## src/rtl/icache_direct_pkg.sv

```systemverilog
// Shared definitions for the direct-mapped instruction cache: geometry,
// derived address field widths and fill FSM state encoding.
package icache_direct_pkg;

   localparam int WORD_SIZE  = 16;
   localparam int LINE_WORDS = 4;
   localparam int NUM_LINES  = 8;

   localparam int OFF_W  = $clog2(LINE_WORDS);
   localparam int IDX_W  = $clog2(NUM_LINES);
   localparam int TAG_W  = WORD_SIZE - OFF_W - IDX_W;
   localparam int LINE_W = WORD_SIZE - OFF_W;

   typedef enum logic {
      S_IDLE = 1'b0,
      S_FILL = 1'b1
   } fill_state_t;

endpackage

```

## src/rtl/icache_direct_fill_ctrl.sv

```systemverilog
// Line-fill controller: owns the IDLE/FILL state machine, the beat counter,
// the latched line address and the instruction-memory handshake.
module icache_direct_fill_ctrl
   import icache_direct_pkg::*;
(
   input  logic                 Clk,
   input  logic                 Reset,
   input  logic                 start,
   input  logic                 flush,
   input  logic                 mem_valid,
   input  logic [WORD_SIZE-1:0] miss_addr,
   output logic                 busy,
   output logic                 mem_readM,
   output logic [WORD_SIZE-1:0] mem_address,
   output logic [OFF_W-1:0]     beat,
   output logic [IDX_W-1:0]     fill_idx,
   output logic [TAG_W-1:0]     fill_tag,
   output logic                 beat_wr,
   output logic                 fill_done
);

   fill_state_t       state;
   logic [LINE_W-1:0] fill_line;
   logic              last_beat;

   assign busy        = (state == S_FILL);
   assign last_beat   = (beat == OFF_W'(LINE_WORDS - 1));
   assign beat_wr     = busy & mem_valid & ~flush;
   assign fill_done   = beat_wr & last_beat;
   assign mem_address = busy ? {fill_line, beat} : '0;
   assign fill_idx    = fill_line[IDX_W-1:0];
   assign fill_tag    = fill_line[LINE_W-1:IDX_W];

   // Fill FSM: latch the missing line, step one beat per returned word,
   // and drop back to IDLE on the last beat or when a flush aborts the fill.
   always_ff @(posedge Clk) begin
      if (Reset) begin
         state     <= S_IDLE;
         beat      <= '0;
         fill_line <= '0;
         mem_readM <= 1'b0;
      end else begin
         case (state)
            S_IDLE: begin
               if (start) begin
                  fill_line <= miss_addr[WORD_SIZE-1:OFF_W];
                  beat      <= '0;
                  mem_readM <= 1'b1;
                  state     <= S_FILL;
               end
            end
            S_FILL: begin
               if (flush) begin
                  beat      <= '0;
                  mem_readM <= 1'b0;
                  state     <= S_IDLE;
               end else if (mem_valid) begin
                  beat <= beat + OFF_W'(1);
                  if (last_beat) begin
                     mem_readM <= 1'b0;
                     state     <= S_IDLE;
                  end
               end
            end
            default: begin
               mem_readM <= 1'b0;
               state     <= S_IDLE;
            end
         endcase
      end
   end

endmodule

```

## src/rtl/icache_direct.sv

```systemverilog
// Read-only direct-mapped instruction cache: tag/valid/data arrays,
// same-cycle hit path, hit/miss counters, and the line-fill controller.
module icache_direct
   import icache_direct_pkg::*;
(
   input  logic                 Clk,
   input  logic                 Reset,
   input  logic                 fetch_req,
   input  logic [WORD_SIZE-1:0] fetch_addr,
   output logic [WORD_SIZE-1:0] fetch_data,
   output logic                 fetch_ready,
   input  logic                 flush,
   output logic                 mem_readM,
   output logic [WORD_SIZE-1:0] mem_address,
   input  logic [WORD_SIZE-1:0] mem_data,
   input  logic                 mem_valid,
   output logic [WORD_SIZE-1:0] hit_count,
   output logic [WORD_SIZE-1:0] miss_count
);

   logic [NUM_LINES-1:0] valid;
   logic [TAG_W-1:0]     tags  [NUM_LINES];
   logic [WORD_SIZE-1:0] lines [NUM_LINES][LINE_WORDS];

   logic [TAG_W-1:0] req_tag;
   logic [IDX_W-1:0] req_idx;
   logic [OFF_W-1:0] req_off;
   logic             busy;
   logic             hit;
   logic             start;
   logic [OFF_W-1:0] beat;
   logic [IDX_W-1:0] fill_idx;
   logic [TAG_W-1:0] fill_tag;
   logic             beat_wr;
   logic             fill_done;

   assign req_tag = fetch_addr[WORD_SIZE-1:OFF_W+IDX_W];
   assign req_idx = fetch_addr[OFF_W+IDX_W-1:OFF_W];
   assign req_off = fetch_addr[OFF_W-1:0];

   assign hit         = fetch_req & ~busy & valid[req_idx] & (tags[req_idx] == req_tag);
   assign start       = fetch_req & ~busy & ~hit & ~flush;
   assign fetch_ready = hit;
   assign fetch_data  = hit ? lines[req_idx][req_off] : '0;

   icache_direct_fill_ctrl u_fill (
      .Clk         (Clk),
      .Reset       (Reset),
      .start       (start),
      .flush       (flush),
      .mem_valid   (mem_valid),
      .miss_addr   (fetch_addr),
      .busy        (busy),
      .mem_readM   (mem_readM),
      .mem_address (mem_address),
      .beat        (beat),
      .fill_idx    (fill_idx),
      .fill_tag    (fill_tag),
      .beat_wr     (beat_wr),
      .fill_done   (fill_done)
   );

   // Valid bits: flush wipes everything, a starting fill hides its line,
   // and the line only becomes visible once its last beat lands.
   always_ff @(posedge Clk) begin
      if (Reset || flush) begin
         valid <= '0;
      end else begin
         if (start) begin
            valid[req_idx] <= 1'b0;
         end
         if (fill_done) begin
            valid[fill_idx] <= 1'b1;
         end
      end
   end

   // Tag and data storage is never reset; the valid bits guard it.
   always_ff @(posedge Clk) begin
      if (!Reset) begin
         if (beat_wr) begin
            lines[fill_idx][beat] <= mem_data;
         end
         if (fill_done) begin
            tags[fill_idx] <= fill_tag;
         end
      end
   end

   // Performance counters: every hit cycle and every started fill, wrapping.
   always_ff @(posedge Clk) begin
      if (Reset) begin
         hit_count  <= '0;
         miss_count <= '0;
      end else begin
         if (hit) begin
            hit_count <= hit_count + WORD_SIZE'(1);
         end
         if (start) begin
            miss_count <= miss_count + WORD_SIZE'(1);
         end
      end
   end

endmodule

```

## config.mk

```make
export PLATFORM = ihp-sg13g2
export DESIGN_NAME = icache_direct
export DESIGN_NICKNAME = d
export VERILOG_FILES = /design/src/rtl/icache_direct_pkg.sv /design/src/rtl/icache_direct_fill_ctrl.sv /design/src/rtl/icache_direct.sv
export SDC_FILE = /design/constraint.sdc
export NUM_CORES = 1
export LEC_CHECK = 0
export BUFFER_PORTS_ARGS = -buffer_cell sg13g2_buf_2
export CAP_MARGIN = 25
export CORE_UTILIZATION = 50
export CTS_CLUSTER_SIZE = 8
export DETAILED_ROUTE_END_ITERATION = 6
export HOLD_SLACK_MARGIN = 0.08
export PLACE_DENSITY_LB_ADDON = 0.3
export SLEW_MARGIN = 20
export SYNTH_ARGS = -nofsm -noshare
export SYNTH_HDL_FRONTEND = slang
export SYNTH_HIERARCHICAL = 1
export SYNTH_SLANG_ARGS = --single-unit
```

## constraint.sdc

```tcl
create_clock -name Clk -period 6 [get_ports Clk]
set_input_delay 1.2 -clock Clk [delete_from_list [all_inputs] [get_ports Clk]]
set_output_delay 1.2 -clock Clk [all_outputs]
set_load 0.01 [all_outputs]
```

==> impl_summary.txt, run 1 <==
----------------------------------------------------
[Cells and area]
  Area taken by flip-flops and latches ... 0.0322 mm²
  Post-layout nets ... 3432
  Area added between synthesis and finish ... 18.0%
  Fill cell count ... 5435
  ANT cells ... 0
  Share of cells above drive strength 1 ... 7.16%
  Multi-input gate area ... 0.0217 mm²

[Clocking]
  TritonCTS Buffers ... 100
  Source-to-sink clock delay at the later pin of the worst-skew pair ... 350 ps
  Number of setup buffers added after CTS ... 0
  Clock sinks ... 658
  Root Buffer ... buf_16
  Number of buffers on the longest clock path ... 3
  Clock tree from TritonCTS ... built
  Clock Pin Slew Worst Setup and Hold Paths ... 20 ps
  Deepest level of the CTS H-tree ... 4
  Number of gates given a new drive strength after cts ... 0
  Post-cts hold buffer count ... 0

[STA]
  Slew @ Worst Pin ... 1130 ps
  Count of endpoints failing setup in the final report ... 0
  Final critical-path required period ... 5100 ps
  RSZ-0062 raised after global routing ... no
  Fraction of the cycle the final worst path needs ... 85.0%
  Final-report max-slew violation count ... 0
  Max Clock Freq ... 196 MHz
  Headroom to the max-slew limit ... 55.0%
  Worst-case clock skew ... 14.2 ps
  Post-route setup TNS ... 0 ps
  Final Hold Violating Endpoints ... 0
  Max-fanout violation count ... 1

[GRT]
  Congestion Overflow GR ... 0
  Global routing usage summed across all routing layers ... 11.8%
  Via count of the first global-routing pass ... 22881
  Antenna violations before repair ... 0
  First-pass GRT wire length ... 186 mm
  Maximum number of pins on one net before global-route repair ... 17

[Placed design]
  IO Port Bufs ... 102
  Detailed placement HPWL ... 94.4 mm
  Final weighted congestion in routability-driven placement ... 0.481

[Min path]
  Worst min-delay path category ... reg -> reg
  Startpoint of the tightest hold check path ... u_fill/mem_readM$_SDFFE_PP0P_
  Min-Delay Path Depth ... 2
  WHS Endpoint ... u_fill/mem_readM$_SDFFE_PP0P_

[Power]
  Combinational share of power ... 3.3%
  Design internal power ... 0.00886 W
  Switching Fraction ... 15.4%
  Share of total power in the clock network ... 39.2%
  Leakage ... 3240 nW
  Pwr dens ... 156 mW/mm²
  Max rail drop VDD ... 0.00316 V
  Power share of the sequential group ... 57.5%
  Post-layout total power ... 0.0105 W
  Sw Pwr ... 0.00161 W

[Setup path]
  Kind of end point of the critical path ... output pin
  Critical-path top delay cell ... nand4_1
  Bufs and invs on worst path ... 5
  Largest delay share family, worst path ... simple AND/OR/NAND/NOR gates
  Crit path kind ... in -> out
  Critical Path, Cell by Cell ... buf_2 -> buf_1 -> buf_1 -> nor2b_1 -> and2_1 -> and2_1 -> o21ai_1 -> a221oi_1 -> nand4_1 -> buf_1 -> a21oi_1 -> buf_2
  Max incr delay on CP ... 440 ps
  Critical Path Start Type ... input pin
  CP Data Arrival Time ... 3900 ps
  Beginning of the worst register-to-register path ... u_fill/busy$_SDFF_PP0_
  Critical register-to-register path endpoint ... lines[6][6]$_DFFE_PP_
  Setup slack of the worst register-to-register path ... 3200 ps
  Required time worst endpoint ... 4800 ps
  Cell seen most often among critical-path stages ... buf_1
  Cell count of the worst reg-to-reg path ... 8
  Worst-path maximum fanout ... 8

[Outcome]
  Outcome ... finished, violations left
  Violations in the final reports ... fanout limit

[Logic synthesis]
  Post-synthesis mux area share ... 24.2%
  Avg Inst Size Synth ... 22.6 µm²
  Number of storage elements in the synthesis netlist ... 658
  Xor and xnor fraction of the mapped netlist area ... 0.153%
  Combinational family with the most area after synthesis ... multiplexers
  Synth warnings ... 4
  Share of synthesized area occupied by flip-flops and latches ... 56.7%
  Top_reg_cell synth ... dfrbpq_1
  Synth cell types ... 43
  Post-Syn Instances ... 2522
  Fraction of the mapped netlist area in compound gates ... 6.50%
  Post-synthesis share of cell area spent on and, or, nand and nor gates ... 7.33%
  Post-synth design cell area ... 0.0569 mm²

[Die]
  Top-level I/O count ... 103
  Chip height ... 372 µm
  Tapcells inserted ... 0
  Die outline area ... 0.139 mm²
  Starting utilization of the core area ... 50.7%
  Core Box Area ... 0.112 mm²
  Site Rows ... 88
  Die span in x ... 372 µm

[Route]
  Wirelength per Cell ... 37.5 µm
  Detailed-route wire length ... 128 mm
  Router iterations before antenna repair ... 5
  Vias per std cell ... 6.47
  Metal3 routed WL ... 58.6 mm
  Sum of routed wire segments on Metal2 ... 63.6 mm
  Number of design-rule violations left by the first detailed-router iteration ... 1439
  Total via count after detailed routing ... 22028
  Metal4 Routed Length ... 5.48 mm
  Count of antenna-violating nets left after detailed routing ... 0
  Number of design rule violations left after detail routing ... 0

[Job]
  Maximum capacitance violations ... 0

----------------------------------------------------
## final cells by class
type	instances	share of cell area, %
clock buffers	114	7.70
inverters	18	0.165
multi-input cells	1557	32.4
flip-flops and latches	658	48.0
tie cells	658	7.11
repair buffers	402	4.63
## synthesized netlist by cell type (15+ instances only)
cell,n,share of area (%)
a21oi_1,109,1.7
a221oi_1,28,0.71
a22oi_1,167,3.2
and2_1,36,0.57
buf_1,188,2.4
buf_2,64,1.0
buf_8,17,0.71
dfrbpq_1,658,57
inv_1,15,0.14
mux2_1,711,23
mux4_1,19,1.3
nand2_1,73,0.93
nand2b_1,43,0.69
nand3_1,30,0.48
nand3b_1,22,0.49
nand4_1,49,0.94
nor2_1,90,1.1
nor2b_1,39,0.62
nor3_1,18,0.29
o21ai_1,47,0.75
or2_1,23,0.37
## per-layer routing
metal | GRT usage (%) | part of all wire, %
Metal2 | 27.9 | 50
Metal3 | 19.6 | 46
Metal4 | 0.539 | 4.3
Metal5 | 0 | 0.16
## worst register-to-register path, stage delays in order (launching register included)
cell and delay, ps:
dfrbpq_1 260, nor2b_2 220, and2_1 120, nor2b_1 250, nand3_1 370, nor2_1 420
buf_1 380, buf_1 400, mux2_1 240
## layout by cell type (no fill, tap or decap), types with 4 or more instances in the layout
cell	instances
inv_1	15
nand3b_1	22
and2_1	36
buf_1	297
and3_1	4
nand4_1	49
xnor2_1	4
buf_2	105
mux2_2	7
or2_1	23
dfrbpq_1	658
mux4_1	19
mux2_1	711
nand2_1	73
nor2b_2	4
nor2_1	90
nor3_1	18
a21oi_1	109
or3_1	6
or3_2	4
nor2b_1	39
o21ai_1	47
nand2b_1	43
a21o_1	4
a22oi_1	167
tiehi	658
buf_16	114
nand3_1	30
a221oi_1	28
and4_1	6
nor4_1	4
## registers in the layout, indices dropped and copies added (netlist names)
name              cells
hit_count            16
u_fill/busy           1
lines               512
u_fill/mem_readM      1
u_fill/fill_line     14
valid                 8
tags                 88
miss_count           16
u_fill/beat           2
## cell families after synthesis
logic type	count (synthesis)
AO/OA/AOI/OAI	356
XOR/XNOR	6
buffers and inverters	305
flip-flops	658
multiplexers	737
other	2
AND/OR/NAND/NOR	458
## through the flow
stage | cells | hold slack [ps] | area [µm²] | setup WS (ps) | utilization, %
after floorplan | 3178 | 282 | 61600 | 2270 | -
after global placement | 3293 | 295 | 62000 | 1010 | 55.3
after detailed placement | 3293 | 303 | 62000 | 946 | 55.3
after CTS | 3407 | 312 | 67100 | 939 | 59.9
after global routing | 3407 | 321 | 67100 | 700 | 59.9
final | 3407 | 307 | 67100 | 898 | 59.9
## worst max-delay path by stage
stage                        from  slack, ps        endpoint  depth (start not counted)
global placement    fetch_addr[2]       1010   fetch_data[1]                         12
global route        fetch_addr[4]        700  fetch_data[14]                         13
CTS                 fetch_addr[4]        940  fetch_data[14]                         13
finish              fetch_addr[4]        900  fetch_data[10]                         12
detailed placement  fetch_addr[4]        950  fetch_data[14]                         13
floorplan           fetch_addr[2]       2270  fetch_data[10]                         12
## power by group through the flow
stage / Sequential (W) / Clock [W] / Combinational, W
finish: 0.00602 / 0.00411 / 0.000345
global route: 0.00602 / 0.00428 / 0.000375
CTS: 0.00602 / 0.00412 / 0.000331
detailed placement: 0.00607 / 0 / 0.000329
global placement: 0.00607 / 0 / 0.000324
floorplan: 0.00606 / 0 / 0.000230
Power figures use the tool's default switching activity.
==> run 2: changes to the inputs <==
==> constraint.sdc (replaced) <==
create_clock -name Clk -period 4.8 [get_ports Clk]
set_input_delay 0.96 -clock Clk [delete_from_list [all_inputs] [get_ports Clk]]
set_output_delay 0.96 -clock Clk [all_outputs]
set_load 0.01 [all_outputs]
==> run 2 against run 1 <==
Net effect:
- via count decreased by 0.83%
- largest cell class unchanged
- final cell count about the same
- the flow still finishes with violations (fanout limit)
- register-to-register slack got worse by 1100 ps
- design area about the same
- sequential power increased by 25%
==> impl_summary.txt, run 2 (synthesized netlist as in run 1, its figures left out) <==
----------------------------------------------------
[Clocking]
  Clock Pin Slew Worst Setup and Hold Paths ... 20 ps
  Number of buffers on the longest clock path ... 3
  Number of gates given a new drive strength after cts ... 0
  Number of setup buffers added after CTS ... 0
  Clock sinks ... 658
  TritonCTS Buffers ... 100
  Root Buffer ... buf_16
  Source-to-sink clock delay at the later pin of the worst-skew pair ... 350 ps
  Clock tree from TritonCTS ... built
  Post-cts hold buffer count ... 0
  Deepest level of the CTS H-tree ... 4

[STA]
  Slew @ Worst Pin ... 817 ps
  RSZ-0062 raised after global routing ... no
  Max Clock Freq ... 230 MHz
  Post-route setup TNS ... 0 ps
  Max-fanout violation count ... 1
  Worst-case clock skew ... 9.05 ps
  Headroom to the max-slew limit ... 67.4%
  Final-report max-slew violation count ... 0
  Final hold slack ... 307 ps
  Fraction of the cycle the final worst path needs ... 90.5%
  Final critical-path required period ... 4350 ps
  Count of endpoints failing setup in the final report ... 0
  Final Hold Violating Endpoints ... 0

[Min path]
  Worst min-delay path category ... reg -> reg

[Setup path]
  Worst-path maximum fanout ... 7
  Kind of end point of the critical path ... output pin
  Crit path kind ... in -> out
  Critical Path Start Type ... input pin
  Required time worst endpoint ... 3840 ps
  CP Data Arrival Time ... 3390 ps

[Route]
  Total via count after detailed routing ... 21845
  Number of design-rule violations left by the first detailed-router iteration ... 1239
  Vias per std cell ... 6.41
  Detailed-route wire length ... 128 mm
  Wirelength per Cell ... 37.6 µm
  Count of antenna-violating nets left after detailed routing ... 0
  Number of design rule violations left after detail routing ... 0
  Router iterations before antenna repair ... 5

[Die]
  Starting utilization of the core area ... 50.7%
  Die span in x ... 372 µm
  Core Box Area ... 0.112 mm²
  Chip height ... 372 µm
  Site Rows ... 88
  Die outline area ... 0.139 mm²
  Tapcells inserted ... 0
  Top-level I/O count ... 103

[Cells and area]
  Area taken by flip-flops and latches ... 0.0322 mm²
  Largest registers ... lines: 512 flops, tags: 88 flops
  Share of cells above drive strength 1 ... 7.48%
  Fill cell count ... 5346
  Utilization after layout ... 59.9%
  Finished Cell Area ... 0.0672 mm²
  Most common cell after layout, fill and taps aside ... mux2_1
  Area added between synthesis and finish ... 18.1%
  ANT cells ... 0
  Biggest register ... lines
  Post-layout nets ... 3434
  Most used cells in the layout excluding fill and tap cells ... mux2_1, dfrbpq_1, tiehi
  Max FFs per register ... 512
  Multi-input gate area ... 0.0217 mm²

[Outcome]
  Outcome ... finished, violations left
  Violations in the final reports ... fanout limit

[GRT]
  Antenna violations before repair ... 0
  Global routing usage summed across all routing layers ... 11.9%
  First-pass GRT wire length ... 186 mm
  Maximum number of pins on one net before global-route repair ... 17
  Via count of the first global-routing pass ... 22914
  Congestion Overflow GR ... 0

[Placed design]
  Placement Cell Area ... 0.0620 mm²
  Detailed placement HPWL ... 94.6 mm
  IO Port Bufs ... 102
  Final weighted congestion in routability-driven placement ... 0.487

[Power]
  Max rail drop VDD ... 0.00257 V
  Pwr dens ... 195 mW/mm²
  Leakage ... 3260 nW

[Job]
  Maximum capacitance violations ... 0

----------------------------------------------------
## run 2: cell types whose count changed in the layout (fill, tap and decap cells not counted), sizes merged
cell,before,now
buf,516,518
## run 2: routing by layer
layer / up-vias / wire length, µm / GRT usage (%)
Metal5: - / 165 / 0
Metal3: 602 / 59800 / 19.9
Metal4: 23 / 4680 / 0.266
Metal2: 10519 / 63400 / 28.0
Metal1: 10701 / - / -
## run 2: cell type report
type                            instances  area share [%]
Tie cell                              658            7.11
Timing Repair Buffer                  404            4.69
Sequential cell                       658            48.0
Multi-Input combinational cell       1557            32.3
Clock buffer                          114            7.70
Inverter                               18           0.165
## run 2: path summary, 6_finish.rpt
check | end | cells after the start | from | slack [ps]
max | fetch_data[14] | 13 | fetch_addr[2] | 450
min | u_fill/mem_readM$_SDFFE_PP0P_ | 2 | u_fill/mem_readM$_SDFFE_PP0P_ | 310
max reg2reg | lines[5][22]$_DFFE_PP_ | 8 | u_fill/busy$_SDFF_PP0_ | 2090
min reg2reg | u_fill/mem_readM$_SDFFE_PP0P_ | 2 | u_fill/mem_readM$_SDFFE_PP0P_ | 310
## run 2: critical path, cell delays in order
cell and delay [ps]:
buf_2 90, buf_1 210, buf_1 170, buf_1 180, mux2_1 200, a221oi_1 160
a21oi_1 130, nor4_1 210, nand4_1 550, buf_4 270, inv_4 70, and2_1 110
buf_2 90
## run 2: power by group
group,total [W],switching (W),internal [W]
sequential,0.00753,0.0000218,0.00750
combinational,0.000427,0.000301,0.000126
clock,0.00515,0.00170,0.00344
total,0.0131,0.00202,0.0111
## run 2: metrics by stage
step	power, W	instances	setup slack (ps)
2_1_floorplan	0.00786	3178	1550
3_3_place_gp	0.00799	3295	464
3_5_place_dp	0.00800	3295	444
4_1_cts	0.0131	3409	449
5_1_grt	0.0133	3409	272
6_report	0.0131	3409	454
==> run 3: changes to the inputs <==
--- a/config.mk
+++ b/config.mk
@@ -7,6 +7,7 @@
 export LEC_CHECK = 0
 export BUFFER_PORTS_ARGS = -buffer_cell sg13g2_buf_2
 export CAP_MARGIN = 25
+export CORE_ASPECT_RATIO = 1.4
 export CORE_UTILIZATION = 50
 export CTS_CLUSTER_SIZE = 8
 export DETAILED_ROUTE_END_ITERATION = 6
==> run 3 against run 2 <==
Net effect:
- the flow still finishes with violations (fanout limit)
- power is essentially flat
- global-route usage about the same
- first-iteration DRC count up 6.5%
- via count grew 1.8%
- register-to-register slack worse by 140 ps
- largest power group unchanged
==> impl_summary.txt, run 3 (synthesized netlist as in run 1, its figures left out) <==
----------------------------------------------------
[Clocking]
  Number of buffers on the longest clock path ... 3
  Root Buffer ... buf_16
  TritonCTS Buffers ... 100
  Source-to-sink clock delay at the later pin of the worst-skew pair ... 340 ps
  Clock sinks ... 658
  Number of gates given a new drive strength after cts ... 0
  Deepest level of the CTS H-tree ... 4
  Post-cts hold buffer count ... 0
  Number of setup buffers added after CTS ... 0
  Clock tree from TritonCTS ... built
  Clock Pin Slew Worst Setup and Hold Paths ... 30 ps

[Die]
  Die outline area ... 0.139 mm²
  Site Rows ... 105
  Die span in x ... 320 µm
  Starting utilization of the core area ... 50.3%
  Chip height ... 434 µm
  Core Box Area ... 0.113 mm²
  Tapcells inserted ... 0
  Top-level I/O count ... 103

[Setup path]
  CP Data Arrival Time ... 3270 ps
  Required time worst endpoint ... 3840 ps
  Worst setup endpoint ... fetch_data[10]
  Crit path kind ... in -> out
  Kind of end point of the critical path ... output pin
  Critical register-to-register path endpoint ... lines[1][23]$_DFFE_PP_
  Worst-path maximum fanout ... 8
  Critical Path Start Type ... input pin
  Cell count of the worst reg-to-reg path ... 8
  Setup slack of the worst register-to-register path ... 1950 ps
  Beginning of the worst register-to-register path ... u_fill/busy$_SDFF_PP0_
  CP startpoint ... fetch_addr[3]

[Power]
  Pwr dens ... 195 mW/mm²
  Leakage ... 3290 nW
  Max rail drop VDD ... 0.00418 V

[Min path]
  Worst min-delay path category ... reg -> reg

[GRT]
  Metal4 Resource Use GR ... 0.799%
  Maximum number of pins on one net before global-route repair ... 17
  First-pass GRT wire length ... 188 mm
  Via count of the first global-routing pass ... 22709
  GRT Metal2 Usage ... 30.3%
  Most heavily used metal layer in global routing ... Metal2
  Global routing usage summed across all routing layers ... 11.9%
  Congestion Overflow GR ... 0
  Antenna violations before repair ... 1
  Metal3 Resource Use GR ... 17.7%

[Cells and area]
  Most common cell after layout, fill and taps aside ... mux2_1
  Post-layout nets ... 3436
  Utilization after layout ... 59.5%
  Max FFs per register ... 512
  Share of cells above drive strength 1 ... 7.45%
  Fill cell count ... 5505
  Most used cells in the layout excluding fill and tap cells ... mux2_1, dfrbpq_1, tiehi
  ANT cells ... 0
  Largest registers ... lines: 512 flops, tags: 88 flops
  Non-filler cells in the finished layout ... 3411
  Area added between synthesis and finish ... 18.1%
  Biggest register ... lines

[Route]
  Router iterations before antenna repair ... 5
  Number of design rule violations left after detail routing ... 0
  Detailed-route wire length ... 129 mm
  Count of antenna-violating nets left after detailed routing ... 0
  Wirelength per Cell ... 37.8 µm
  Number of design-rule violations left by the first detailed-router iteration ... 1320
  Vias per std cell ... 6.52
  Total via count after detailed routing ... 22231

[Placed design]
  IO Port Bufs ... 102
  Final weighted congestion in routability-driven placement ... 0.511
  Detailed placement HPWL ... 97.6 mm
  Number of placed cells counting well taps ... 3297

[STA]
  Post-route setup TNS ... 0 ps
  Worst-case clock skew ... 5.66 ps
  Slew @ Worst Pin ... 802 ps
  Final critical-path required period ... 4230 ps
  Final-report max-slew violation count ... 0
  Max-fanout violation count ... 1
  Fraction of the cycle the final worst path needs ... 88.2%
  Final Hold Violating Endpoints ... 0
  RSZ-0062 raised after global routing ... no
  Count of endpoints failing setup in the final report ... 0
  Headroom to the max-slew limit ... 68.0%
  Max Clock Freq ... 236 MHz

[Outcome]
  Violations in the final reports ... fanout limit
  Outcome ... finished, violations left

[Job]
  Maximum capacitance violations ... 0

----------------------------------------------------
## run 3: cell count changes in the layout (fill, tap and decap cells not counted)
cell,before,now
buf_4,2,0
buf_2,114,115
buf_1,288,291
## run 3: metal layers
layer / up-vias / wire length (µm)
Metal5: - / 27
Metal4: 6 / 7110
Metal3: 792 / 54100
Metal2: 10728 / 67800
Metal1: 10705 / -
## run 3: layout make-up
cell class	instances	area (µm²)	share of cell area, %
Sequential cell	658	32200	48.0
Multi-Input combinational cell	1557	21700	32.3
Clock buffer	114	5170	7.70
Tie cell	658	4780	7.11
Timing Repair Buffer	406	3160	4.70
Inverter	18	111	0.165
## run 3: how the worst min path moves through the flow
stage | startpoint | end | slack (ps) | cells after the start
2_1_floorplan | u_fill/fill_line[13]$_SDFFE_PP0P_ | u_fill/fill_line[13]$_SDFFE_PP0P_ | 280 | 2
3_3_place_gp | valid[6]$_SDFF_PP0_ | valid[6]$_SDFF_PP0_ | 300 | 2
3_5_place_dp | u_fill/fill_line[5]$_SDFFE_PP0P_ | u_fill/fill_line[5]$_SDFFE_PP0P_ | 310 | 2
4_1_cts | u_fill/fill_line[5]$_SDFFE_PP0P_ | u_fill/fill_line[5]$_SDFFE_PP0P_ | 310 | 2
5_1_grt | lines[0][44]$_DFFE_PP_ | lines[0][44]$_DFFE_PP_ | 320 | 1
6_report | u_fill/fill_line[5]$_SDFFE_PP0P_ | u_fill/fill_line[5]$_SDFFE_PP0P_ | 310 | 2
## run 3: power breakdown
group / total, W / switching, W / internal [W]
logic: 0.000429 / 0.000303 / 0.000126
registers: 0.00753 / 0.0000212 / 0.00750
clock network: 0.00514 / 0.00169 / 0.00344
## run 3: stage by stage
stage               hold slack (ps)  setup WS, ps  total power [W]  cell area, µm²
floorplan                       282          1550          0.00786           61600
global placement                297           610          0.00799           62000
finish                          312           567           0.0131           67200
CTS                             315           602           0.0131           67200
global route                    321           405           0.0133           67200
detailed placement              306           618          0.00800           62000
## run 3: worst max-delay path: stages
cell and delay, ps:
buf_2 130, buf_1 180, nand2_2 180, nor2_1 360, a221oi_1 190, xnor2_1 150
nor4_1 180, nand4_1 190, buf_1 220, buf_1 210, a21oi_1 170, buf_2 130
